==> config.mk <==
export PLATFORM = ihp-sg13g2
export DESIGN_NAME = execute_stage
export DESIGN_NICKNAME = d
export VERILOG_FILES = /design/src/rtl/execute_stage_pkg.sv /design/src/rtl/execute_stage_alu.sv /design/src/rtl/execute_stage.sv
export SDC_FILE = /design/constraint.sdc
export NUM_CORES = 1
export LEC_CHECK = 0
export BUFFER_PORTS_ARGS = -buffer_cell sg13g2_buf_4
export CORE_ASPECT_RATIO = 1.75
export CORE_MARGIN = 22
export CORE_UTILIZATION = 47
export CTS_BUF_LIST = sg13g2_buf_8 sg13g2_buf_16
export DETAILED_ROUTE_END_ITERATION = 12
export PLACE_DENSITY = 0.72
export SLEW_MARGIN = 10
export SYNTH_ARGS = -nofsm -noshare
export SYNTH_HDL_FRONTEND = slang
export SYNTH_SLANG_ARGS = --single-unit
export TNS_END_PERCENT = 50
==> constraint.sdc <==
create_clock -name clk -period 17.1 [get_ports clk]
set_clock_uncertainty 0.05 [all_clocks]
set_input_delay 4.275 -clock clk [delete_from_list [all_inputs] [get_ports clk]]
set_output_delay 4.275 -clock clk [all_outputs]
set_load 0.05 [all_outputs]
==> src/rtl/execute_stage_pkg.sv <==
// Shared definitions for the execute stage: widths, ALU opcodes, EX/MEM payload.
package execute_stage_pkg;

  localparam int DATA_W = 16;
  localparam int REG_W  = 4;

  typedef enum logic [3:0] {
    OP_ADD   = 4'h0,
    OP_SUB   = 4'h1,
    OP_AND   = 4'h2,
    OP_OR    = 4'h3,
    OP_XOR   = 4'h4,
    OP_CMP   = 4'h5,
    OP_SLL   = 4'h6,
    OP_SRL   = 4'h7,
    OP_SRA   = 4'h8,
    OP_SLT   = 4'h9,
    OP_SLTU  = 4'hA,
    OP_MUL   = 4'hB,
    OP_PASSB = 4'hC
  } alu_op_e;

  // Everything the memory stage receives from execute.
  typedef struct packed {
    logic              reg_write;
    logic              mem_write;
    logic [1:0]        result_src;
    logic [DATA_W-1:0] pc_plus2;
    logic [DATA_W-1:0] alu_res;
    logic [DATA_W-1:0] write_data;
    logic [REG_W-1:0]  rd;
  } exmem_t;

endpackage

==> src/rtl/execute_stage_alu.sv <==
// Combinational 16-bit ALU with zero flag; unused opcodes yield 0.
module alu
  import execute_stage_pkg::*;
(
  input  logic [DATA_W-1:0] SrcA,
  input  logic [DATA_W-1:0] SrcB,
  input  logic [3:0]        op,
  output logic [DATA_W-1:0] result,
  output logic              zero
);

  // Operation select; shifts use only the low 4 bits of B.
  always_comb begin
    result = '0;
    case (alu_op_e'(op))
      OP_ADD:   result = SrcA + SrcB;
      OP_SUB:   result = SrcA - SrcB;
      OP_AND:   result = SrcA & SrcB;
      OP_OR:    result = SrcA | SrcB;
      OP_XOR:   result = SrcA ^ SrcB;
      OP_CMP:   result = SrcA - SrcB;
      OP_SLL:   result = SrcA << SrcB[3:0];
      OP_SRL:   result = SrcA >> SrcB[3:0];
      OP_SRA:   result = $unsigned($signed(SrcA) >>> SrcB[3:0]);
      OP_SLT:   result = {{(DATA_W-1){1'b0}}, $signed(SrcA) < $signed(SrcB)};
      OP_SLTU:  result = {{(DATA_W-1){1'b0}}, SrcA < SrcB};
      OP_MUL:   result = SrcA * SrcB;
      OP_PASSB: result = SrcB;
      default:  result = '0;
    endcase
  end

  assign zero = (result == '0);

endmodule

==> src/rtl/execute_stage.sv <==
// Execute stage: operand mux, ALU, branch/jump resolution and EX/MEM register.
module execute_stage
  import execute_stage_pkg::*;
(
  input  logic               clk,
  input  logic               rst,
  input  logic               regWriteE,
  input  logic               memWriteE,
  input  logic               jumpE,
  input  logic               branchE,
  input  logic               aluSrcE,
  input  logic [1:0]         resultSrcE,
  input  logic [3:0]         aluControlE,
  input  logic [DATA_W-1:0]  RD1E,
  input  logic [DATA_W-1:0]  RD2E,
  input  logic [DATA_W-1:0]  PCPlus2E,
  input  logic [DATA_W-1:0]  PCE,
  input  logic [DATA_W-1:0]  extendedE,
  input  logic [REG_W-1:0]   RdE,
  output logic               PCSrcE,
  output logic [DATA_W-1:0]  PCTargetE,
  output logic               regWriteM,
  output logic               memWriteM,
  output logic [1:0]         resultSrcM,
  output logic [DATA_W-1:0]  PCPlus2M,
  output logic [DATA_W-1:0]  aluResM,
  output logic [DATA_W-1:0]  writeDataM,
  output logic [REG_W-1:0]   RdM
);

  logic [DATA_W-1:0] src_b;
  logic [DATA_W-1:0] alu_res;
  logic              alu_zero;
  exmem_t            exmem_d, exmem_q;

  assign src_b = aluSrcE ? extendedE : RD2E;

  alu u_alu (
    .SrcA   (RD1E),
    .SrcB   (src_b),
    .op     (aluControlE),
    .result (alu_res),
    .zero   (alu_zero)
  );

  // Redirect is purely combinational so fetch sees it in the same cycle.
  assign PCSrcE    = jumpE | (branchE & alu_zero);
  assign PCTargetE = PCE + extendedE;

  // Next EX/MEM contents; store data is always RD2E, never the immediate.
  always_comb begin
    exmem_d            = '0;
    exmem_d.reg_write  = regWriteE;
    exmem_d.mem_write  = memWriteE;
    exmem_d.result_src = resultSrcE;
    exmem_d.pc_plus2   = PCPlus2E;
    exmem_d.alu_res    = alu_res;
    exmem_d.write_data = RD2E;
    exmem_d.rd         = RdE;
  end

  // EX/MEM register; reset clears in-flight contents immediately.
  always_ff @(posedge clk or negedge rst) begin
    if (!rst) exmem_q <= '0;
    else      exmem_q <= exmem_d;
  end

  assign regWriteM  = exmem_q.reg_write;
  assign memWriteM  = exmem_q.mem_write;
  assign resultSrcM = exmem_q.result_src;
  assign PCPlus2M   = exmem_q.pc_plus2;
  assign aluResM    = exmem_q.alu_res;
  assign writeDataM = exmem_q.write_data;
  assign RdM        = exmem_q.rd;

endmodule

Word level (Yosys, flattened, before mapping)
Cells that the tools add are included.
{"block": "word_totals", "ff_bits": 56, "inputBits": 97, "output_inout_bits": 73, "wordCells": 38}
{"block": "classes", "addsub": 3, "mul": 1, "magnitude_cmp": 2, "n_eq_ne": 12, "shift": 3, "mux": 2, "n_bitwise": 5, "reduce_logical": 3}
{"operator": "one-hot mux 16 bit (12 select lines)", "count": 1}
{"operator": "adder 16 bit", "count": 2}
{"operator": "less-than comparator 16 bit", "count": 2}
{"operator": "== test 4 bit, second input constant", "count": 5}
{"operator": "AND 16 bit", "count": 1}
{"operator": "== test 4 x 3 -> 1 bit, second input constant", "count": 4}
{"operator": "zero test 16 bit", "count": 1}
{"operator": "multiplier 16 x 16 -> 16 bit", "count": 1}
{"operator": "two-way mux 16 bit", "count": 1}
{"operator": "bitwise OR 16 bit", "count": 1}
{"operator": "<< shifter 16 x 4 -> 16 bit", "count": 1}
{"operator": ">> shifter 16 x 4 -> 16 bit", "count": 1}
{"operator": ">>> shifter 16 x 4 -> 16 bit", "count": 1}
{"operator": "subtractor 16 bit", "count": 1}
{"operator": "XOR 16 bit", "count": 1}
{"operator": "== test 4 x 2 -> 1 bit, second input constant", "count": 2}
{"operator": "== test 4 x 1 -> 1 bit, second input constant", "count": 1}
{"operator": "zero test 4 bit", "count": 1}
{"operator": "OR reduction 2 bit", "count": 1}
{"operator": "AND 1 bit", "count": 1}
{"operator": "bitwise OR 1 bit", "count": 1}

Longest topological paths before layout
Gate-level depths: netlist of the first run.
{"block": "logic_depth", "ltp_word": 6, "mapped_depth": 27, "mapped_depth_nobuf": 18}

Cells and area by module
Synthesis of the first run repeated with hierarchy kept, for this count alone.
{"block": "unflattened", "hier_cells": 1801, "hier_area_um2": 20785.8}
{"module": "alu", "instances": 1, "cells_each": 1608, "area_per_inst_um2": 16504.0, "seq_area_each_um2": 0.0}
{"module": "execute_stage", "instances": 1, "cells_each": 193, "area_per_inst_um2": 4281.8, "seq_area_each_um2": 2743.4}

Worst setup path before layout of the first run
Ideal clock, no wire load.
{"block": "synth_path", "kind": "in2out", "from": "in aluSrcE", "to": "out PCSrcE", "t_arrival_ps": 7497, "t_required_ps": 12775, "setup_slack_ps": 5278, "cell_stages": 26, "n_path_buf": 8, "path_cell_list": "buf_16 buf_16 mux2_2 buf_8 a221oi_1 or3_1 nand4_1 buf_4 a21o_1 buf_4 and4_1 or4_1 buf_2 xnor2_1 or3_1 buf_4 a221oi_1 nor4_2 or2_1 a221oi_1 or2_1 buf_8 o21ai_1 nand3b_1 nor4_2 a21o_1"}
{"block": "synth_via", "elab_chain_cells": 6, "elab_cells_between_ends": 16, "cone_classes": "add/sub (2); mul (1); order compare (2); shift (3); mux (2); bitwise (5); reduce/logical (1)"}
{"element": "start: declaration", "line": "execute_stage.sv:11", "source": "input logic aluSrcE,"}
{"element": "two-way mux 16 bit *", "line": "execute_stage.sv:36", "source": "assign src_b = aluSrcE ? extendedE : RD2E;"}
{"element": "multiplier 16 x 16 -> 16 bit (tied with other cells)", "line": "execute_stage_alu.sv:27", "source": "OP_MUL: result = SrcA * SrcB;"}
{"element": "one-hot mux 16 bit (12 select lines) *", "line": "execute_stage_alu.sv:15", "source": "case (alu_op_e'(op))"}
{"element": "via alu_res[14]", "line": "execute_stage.sv:32", "source": "logic [DATA_W-1:0] alu_res;"}
{"element": "zero test 16 bit *", "line": "execute_stage_alu.sv:33", "source": "assign zero = (result == '0);"}
{"element": "AND 1 bit *", "line": "execute_stage.sv:47", "source": "assign PCSrcE = jumpE | (branchE & alu_zero);"}
{"element": "bitwise OR 1 bit *", "line": "execute_stage.sv:47"}
{"element": "end: declaration", "line": "execute_stage.sv:20", "source": "output logic PCSrcE,"}
Mark *: on every way through the listed nets, which the timed path passes. The rest lies on a longest branch.

Worst setup path in the final report of the first run
Same ends and word-level chain as after synthesis.

==> metrics, run 1 <==
status complete, no violations; die height 339 µm; share of layout cells above drive strength 1 9.48%; CP required 12.78 ns; placed cell area 24100 µm²; setup_tns 0 ns; synthesized-area fraction occupied by xor and xnor cells 13.5%; most common cell after layout, fill and taps aside nand2_1; Crit. Startpoint aluSrcE; Detailed Place HPWL 57600 µm; sequential element share of the synthesized area 11.8%; max-fanout violation count 0; RSZ-0062 raised after global routing no; Max-slew headroom 57.8%; residual overflow from global routing 0; Worst Setup Start Kind input pin; Wirelength per Cell 31.9 µm; Final Hold Viols 0; most frequent CP cell a221oi_1; Iteration-0 DRC Markers 1798; total number of vias 15700; Hold Path Class input pin to flop; vias per inst 7.41; CTS root buf buf_16; Antenna diodes 0; Clock transition at path regs 0.03 ns; CTS tree built; Synth Flop Type dfrbpq_1; antenna violations before repair 0; post-synthesis compound-gate area fraction 27.1%; Final Cell Area 24500 µm²; Slew Viols, Final 0; Detailed Routing Iterations Pass 1 5; maximum achievable frequency 78.5 MHz; CP max stage delay 0.32 ns; simple-gate area share of the yosys netlist 30.6%; Yosys reg bits 56; drt total wl 67800 µm; largest net degree at the start of global routing 9; well tap count 0; post-route DRC violation count 0; Syn Std Cell Area 23300 µm²; Setup WS pre-CTS 4.46 ns; Area contributors post-synth dfrbpq_1 (12%), xnor2_1 (10%), nand2_1 (8.5%), o21ai_1 (8.5%), a21oi_1 (6.1%); Fin Hold WS 4.13 ns; # setup viols final 0; Yosys top cell area share 11.8%; CP arrival 8.41 ns; PD cells 39.6 nW/µm²; hold path startpoint PCPlus2E[9]; num rows 77; htree depth 3; largest area contributor in the netlist dfrbpq_1; TritonCTS Buffers 9; Synth cell types 38; die span in x 212 µm; Worst IR Drop VDD 1.26 mV; CTS sink count 56; first-pass GRT wire length 100000 µm; Final Util 50.2%; syn nets 2158; CP Max Fanout 8; synth warn 1; Worst Max-Slew Pin Slew 1.06 ns; PortBufs 169; setup repair bufs after CTS 0; Pleak 1640 nW; vias in the first global route 14000; crit path cell chain buf_4, buf_1, mux2_1, buf_1, a221oi_1, or3_1, nand4_1, a21o_1, and4_1, or4_1, xnor2_1, or3_1, a221oi_1, nor4_2, or2_1, a221oi_1, or2_1, o21ai_1, nand3b_1, nor4_2, a21o_1, buf_4; crit path capture type primary output; proportion of synthesized area in mux cells 3.98%; largest family of logic cells by synthesized area simple AND/OR/NAND/NOR gates; area grow syn2layout 5.14%; IO Count 170; cts repair resizes 0; slowest CP cell a221oi_1; post-route ant nets 0; total track usage 12.2%; max_cap viols 0; Final period util 74.5%; kind of critical path input pin to primary output; Mapped Cells 2061; min setup slack post-route 4.36 ns; Layout Nets 2220; CTS Buffer Depth 2; Die ar. 72000 µm²; core area 48900 µm²; most frequent cells in the layout nand2_1 (274), o21ai_1 (218), buf_4 (169); min Tclk post-route 12.74 ns; GP Congestion 0.582; Initial Util 47.8%; Mean Syn Cell Area 11.3 µm²; # hold bufs at CTS 0
cell usage after synthesis (10+ instances only):
master    count
buf_4        30
or3_1        33
buf_2        66
and2_1       66
a221oi_1     91
a21oi_2      10
inv_1        38
nand2b_1     36
nand3_1      75
o21ai_1     218
nor2_1      137
buf_1       164
nand2_1     274
nor2b_1      16
nor4_1       12
nor3_1       35
mux2_1       48
dfrbpq_1     56
a22oi_1      61
xor2_1       51
a21o_1       62
buf_8        17
a21oi_1     157
nand4_1      40
and4_1       14
or2_1        41
xnor2_1     166
and3_1       12
layer usage:
metal	global-route usage (%)	wire length [µm]	vias up
Metal2	32.2	31700	7120
Metal5	0	215	-
Metal3	15.4	24500	1262
Metal4	3.55	11300	34
Metal1	-	-	7294
power breakdown:
group,total [mW],switching (mW),internal [mW]
Clock,0.118,0.0403,0.0764
Sequential,0.195,0.00334,0.191
Combinational,0.661,0.406,0.254
metrics by stage:
step                power [mW]  std cells
finish                   0.973       2121
global route              1.04       2121
CTS                      0.967       2121
detailed placement       0.847       2112
global placement         0.834       2112
floorplan                0.713       2061
sequential cells by signal, summed over array words and instances (netlist names):
register	count
writeDataM	16
resultSrcM	2
aluResM	16
memWriteM	1
regWriteM	1
RdM	4
PCPlus2M	16
final cells by class:
cell class,count,area [µm²]
fill,3022,24300
timing repair buffer,333,3640
multi-input combinational,1685,17500
inverter,38,207
clock buffer,9,408
sequential,56,2740
worst max-delay path, delay by kind of cell:
| family | cells | cell delay [ns] |
|---|---|---|
| simple gates | 10 | 1.82 |
| compound gates | 6 | 1.28 |
| buf+inv | 4 | 0.56 |
| mux | 1 | 0.28 |
| xor+xnor | 1 | 0.19 |
kinds of logic (layout without fill, tap and decap cells):
group / after synthesis / count (layout)
AOI/OAI and AO/OA: 599 / 599
xor gates and xnor gates: 217 / 217
buffers and inverters: 320 / 380
DFF: 56 / 56
muxes: 50 / 50
and+or+nand+nor: 819 / 819
final timing paths:
| kind | slack, ns | cells past startpoint | endpoint |
|---|---|---|---|
| min in group asynchronous | 4.26 | 1 | writeDataM[9]$_DFF_PN0_ |
| hold / removal | 4.13 | 1 | PCPlus2M[9]$_DFF_PN0_ |
| setup / recovery | 4.36 | 22 | PCSrcE |
| max in group asynchronous | 11.77 | 5 | aluResM[3]$_DFF_PN0_ |
No activity file was read; power rests on OpenSTA's default activity.
==> run 2, diff against run 1 <==
--- a/config.mk
+++ b/config.mk
@@ -11,7 +11,7 @@
 export CORE_UTILIZATION = 47
 export CTS_BUF_LIST = sg13g2_buf_8 sg13g2_buf_16
 export DETAILED_ROUTE_END_ITERATION = 12
-export PLACE_DENSITY = 0.72
+export PLACE_DENSITY = 0.75
 export SLEW_MARGIN = 10
 export SYNTH_ARGS = -nofsm -noshare
 export SYNTH_HDL_FRONTEND = slang
==> constraint.sdc (replaced) <==
create_clock -name clk -period 11.55 [get_ports clk]
set_clock_uncertainty 0.05 [all_clocks]
set_input_delay 2.8875 -clock clk [delete_from_list [all_inputs] [get_ports clk]]
set_output_delay 2.8875 -clock clk [all_outputs]
set_load 0.05 [all_outputs]
==> metrics, run 2 (synthesis results as in run 1) <==
share of layout cells above drive strength 1 9.47%; max-fanout violation count 0; max_cap viols 0; multi-input logic area 17500 µm²; cell total after placement 2113; residual overflow from global routing 0; CTS tree built; Final period util 87.4%; maximum achievable frequency 99.1 MHz; # fillers 3049; CP required 8.61 ns; Clock transition at path regs 0.02 ns; Final Hold Viols 0; num rows 77; htree depth 3; IO Count 170; RSZ-0062 raised after global routing no; Final Util 50.2%; Hold Crit Endpoint RdM[3]$_DFF_PN0_; area grow syn2layout 5.17%; total track usage 12.2%; slowest CP cell a221oi_1; well tap count 0; post-route ant nets 0; placed cell area 24100 µm²; Setup WS pre-CTS 1.54 ns; Detailed Place HPWL 56900 µm; vias per inst 7.40; status complete, no violations; Finished Layout Cells 2122; vias in the first global route 13900; core area 48900 µm²; CP Max Fanout 8; PD cells 58.6 nW/µm²; drt total wl 67600 µm; Iteration-0 DRC Markers 1603; antenna violations before repair 0; die height 339 µm; crit path capture type primary output; Worst Setup Start Kind input pin; CTS Buffer Depth 2; min Tclk post-route 10.09 ns; Initial Util 47.8%; setup_tns 0 ns; CP arrival 7.15 ns; Pwr Total 1.44 mW; Pleak 1630 nW; register area 2740 µm²; PortBufs 169; Fin Hold WS 2.75 ns; die span in x 212 µm; largest net degree at the start of global routing 9; GP Congestion 0.568; Wirelength per Cell 31.9 µm; Slew Viols, Final 0; min setup slack post-route 1.46 ns; kind of critical path input pin to primary output; most common cell after layout, fill and taps aside nand2_1; crit path cell chain buf_4, buf_1, buf_1, mux2_1, buf_1, a221oi_1, o21ai_1, and2_1, nand3_1, and4_1, or4_1, xnor2_1, or3_1, a221oi_1, nor4_2, or2_1, a221oi_1, or2_1, o21ai_1, nand3b_1, nor4_2, a21o_1, buf_4; setup repair bufs after CTS 0; Worst IR Drop VDD 4.55 mV; hold path startpoint RdE[3]; Hold Path Class input pin to flop; TritonCTS Buffers 9; Detailed Routing Iterations Pass 1 5; total number of vias 15700; first-pass GRT wire length 100000 µm; cts repair resizes 0; Layout Nets 2221; Antenna diodes 0; post-route DRC violation count 0; Worst Max-Slew Pin Slew 0.933 ns; CP max stage delay 0.33 ns; Hold Crit Depth 1; Max-slew headroom 62.8%; # setup viols final 0; CTS sink count 56; # hold bufs at CTS 0; Crit. Startpoint aluSrcE; Die ar. 72000 µm²; CTS root buf buf_16; most frequent cells in the layout nand2_1 (274), o21ai_1 (218), buf_4 (169); Final Cell Area 24600 µm²
==> run 2: changes by cell type in the layout (fill, tap and decap cells not counted) <==
cell,previous run,this run
buf_1,164,165
==> run 2: worst max-delay path, delay by kind of cell <==
kind	cells	cell delay, ns
muxes	1	0.26
AOI/OAI and AO/OA	6	1.13
and+or+nand+nor	10	1.85
buffers and inverters	5	0.82
xor gates and xnor gates	1	0.18
==> run 2: layout make-up <==
type | count | share of cell area (%)
Inverter | 38 | 0.842
Multi-Input combinational cell | 1685 | 71.5
Sequential cell | 56 | 11.2
Timing Repair Buffer | 334 | 14.9
Clock buffer | 9 | 1.66
==> run 2: worst max-delay path by stage <==
stage | endpoint | depth (start not counted)
3_3_place_gp | PCSrcE | 23
2_1_floorplan | PCSrcE | 26
4_1_cts | PCSrcE | 23
3_5_place_dp | PCSrcE | 23
6_report | PCSrcE | 23
5_1_grt | PCSrcE | 23
==> run 2: power breakdown <==
part / switching, mW / internal, mW
Sequential: 0.00518 / 0.283
Clock: 0.0616 / 0.113
Combinational: 0.600 / 0.376
Total: 0.666 / 0.772
==> run 2: layer usage <==
layer | up-vias | part of all wire (%) | GRT usage [%] | wire [µm]
Metal1 | 7306 | - | - | -
Metal2 | 7031 | 47 | 32.6 | 31800
Metal3 | 1335 | 36 | 15.2 | 24400
Metal4 | 22 | 16 | 3.13 | 11100
Metal5 | - | 0.25 | 0 | 168
==> run 3, diff against run 2 <==
--- a/config.mk
+++ b/config.mk
@@ -9,9 +9,10 @@
 export CORE_ASPECT_RATIO = 1.75
 export CORE_MARGIN = 22
 export CORE_UTILIZATION = 47
-export CTS_BUF_LIST = sg13g2_buf_8 sg13g2_buf_16
 export DETAILED_ROUTE_END_ITERATION = 12
 export PLACE_DENSITY = 0.75
+export RECOVER_POWER = 100
+export SKIP_LAST_GASP = 1
 export SLEW_MARGIN = 10
 export SYNTH_ARGS = -nofsm -noshare
 export SYNTH_HDL_FRONTEND = slang
==> metrics, run 3 (synthesis results as in run 1) <==
PD cells 59.2 nW/µm²; status complete, no violations; most frequent cells in the layout nand2_1 (274), buf_1 (249), o21ai_1 (218); total number of vias 15700; area grow syn2layout 2.46%; crit path capture type primary output; # hold bufs at CTS 0; post-route DRC violation count 0; residual overflow from global routing 0; Slew Viols, Final 0; num rows 77; setup_tns 0 ns; Final period util 88.5%; GRT Metal4 Usage 3.13%; Final Hold Viols 0; most frequent CP cell buf_1; share of layout cells above drive strength 1 4.01%; Wirelength per Cell 31.9 µm; CTS root buf buf_16; # setup viols final 0; drt total wl 67800 µm; crit path cell chain buf_1, buf_1, buf_1, mux2_1, buf_1, a221oi_1, o21ai_1, and2_1, nand3_1, and4_1, or4_1, xnor2_1, or3_1, a221oi_1, nor4_1, or2_1, a221oi_1, or2_1, o21ai_1, nand3b_1, nor4_1, a21o_1, buf_4; GR Util Metal3 15.2%; Iteration-0 DRC Markers 1745; Pwr Total 1.42 mW; CP Max Fanout 8; min Tclk post-route 10.23 ns; maximum achievable frequency 97.8 MHz; CP max stage delay 0.42 ns; CP required 8.61 ns; GP Congestion 0.568; Antenna diodes 0; die height 339 µm; Clock transition at path regs 0.02 ns; Detailed Routing Iterations Pass 1 5; well tap count 0; most common cell after layout, fill and taps aside nand2_1; Metal2 usage 32.6%; max_cap viols 0; CTS Buffer Depth 2; CP arrival 7.29 ns; Setup crit end PCSrcE; max-fanout violation count 0; Pleak 1650 nW; antenna violations before repair 0; total track usage 12.2%; Layout Nets 2221; setup repair bufs after CTS 0; most used routing layer Metal2; slowest CP cell nor4_1; first-pass GRT wire length 100000 µm; vias per inst 7.38; IO Count 170; Initial Util 47.8%; Crit. Startpoint aluSrcE; Detailed Place HPWL 56900 µm; post-route ant nets 0; PortBufs 169; Max-slew headroom 67.3%; Worst IR Drop VDD 4.51 mV; # fillers 3108; TritonCTS Buffers 9; CTS tree built; die span in x 212 µm; Worst Max-Slew Pin Slew 0.821 ns; htree depth 3; cts repair resizes 0; kind of critical path input pin to primary output; Hold Path Class input pin to flop; Worst Setup Start Kind input pin; vias in the first global route 13900; RSZ-0062 raised after global routing no; largest net degree at the start of global routing 9; core area 48900 µm²; Die ar. 72000 µm²; CTS sink count 56; Fin Hold WS 2.77 ns; Final Util 48.9%
-- run 3: metrics by stage --
stage	instance area [µm²]	worst slack (ns)	cells
floorplan	23300	2.50	2061
global placement	24100	1.68	2113
detailed placement	24100	1.54	2113
CTS	24600	1.53	2122
global route	23900	0.929	2122
finish	23900	1.32	2122
-- run 3: worst min path at each step --
stage / slack, ns / start / to / cells past startpoint
global route: 2.72 / RD2E[8] / writeDataM[8]$_DFF_PN0_ / 1
floorplan: 2.87 / PCPlus2E[0] / PCPlus2M[0]$_DFF_PN0_ / 0
global placement: 2.93 / PCPlus2E[0] / PCPlus2M[0]$_DFF_PN0_ / 1
CTS: 2.68 / PCPlus2E[0] / PCPlus2M[0]$_DFF_PN0_ / 1
detailed placement: 2.93 / PCPlus2E[0] / PCPlus2M[0]$_DFF_PN0_ / 1
finish: 2.77 / RD2E[12] / writeDataM[12]$_DFF_PN0_ / 1
-- run 3: power breakdown --
part	internal [mW]	switching, mW
logic	0.353	0.600
clock network	0.113	0.0615
registers	0.283	0.00396
-- run 3: worst max-delay path, delay by kind of cell --
kind / cells / cell delay, ns
muxes: 1 / 0.27
xor gates and xnor gates: 1 / 0.19
AOI/OAI and AO/OA: 6 / 0.89
and+or+nand+nor: 10 / 2.15
buffers and inverters: 5 / 0.91
-- run 3: area by class of cell --
type,instances,area (µm²),share of cell area (%)
clock buffers,9,408,1.71
inverters,38,207,0.865
multi-input cells,1685,17500,73.3
flip-flops and latches,56,2740,11.5
repair buffers,334,3040,12.7
-- run 3: per-layer routing --
metal / wire length [µm] / up-vias
Metal1: - / 7298
Metal2: 32000 / 7059
Metal3: 24600 / 1264
Metal4: 11000 / 32
Metal5: 244 / -
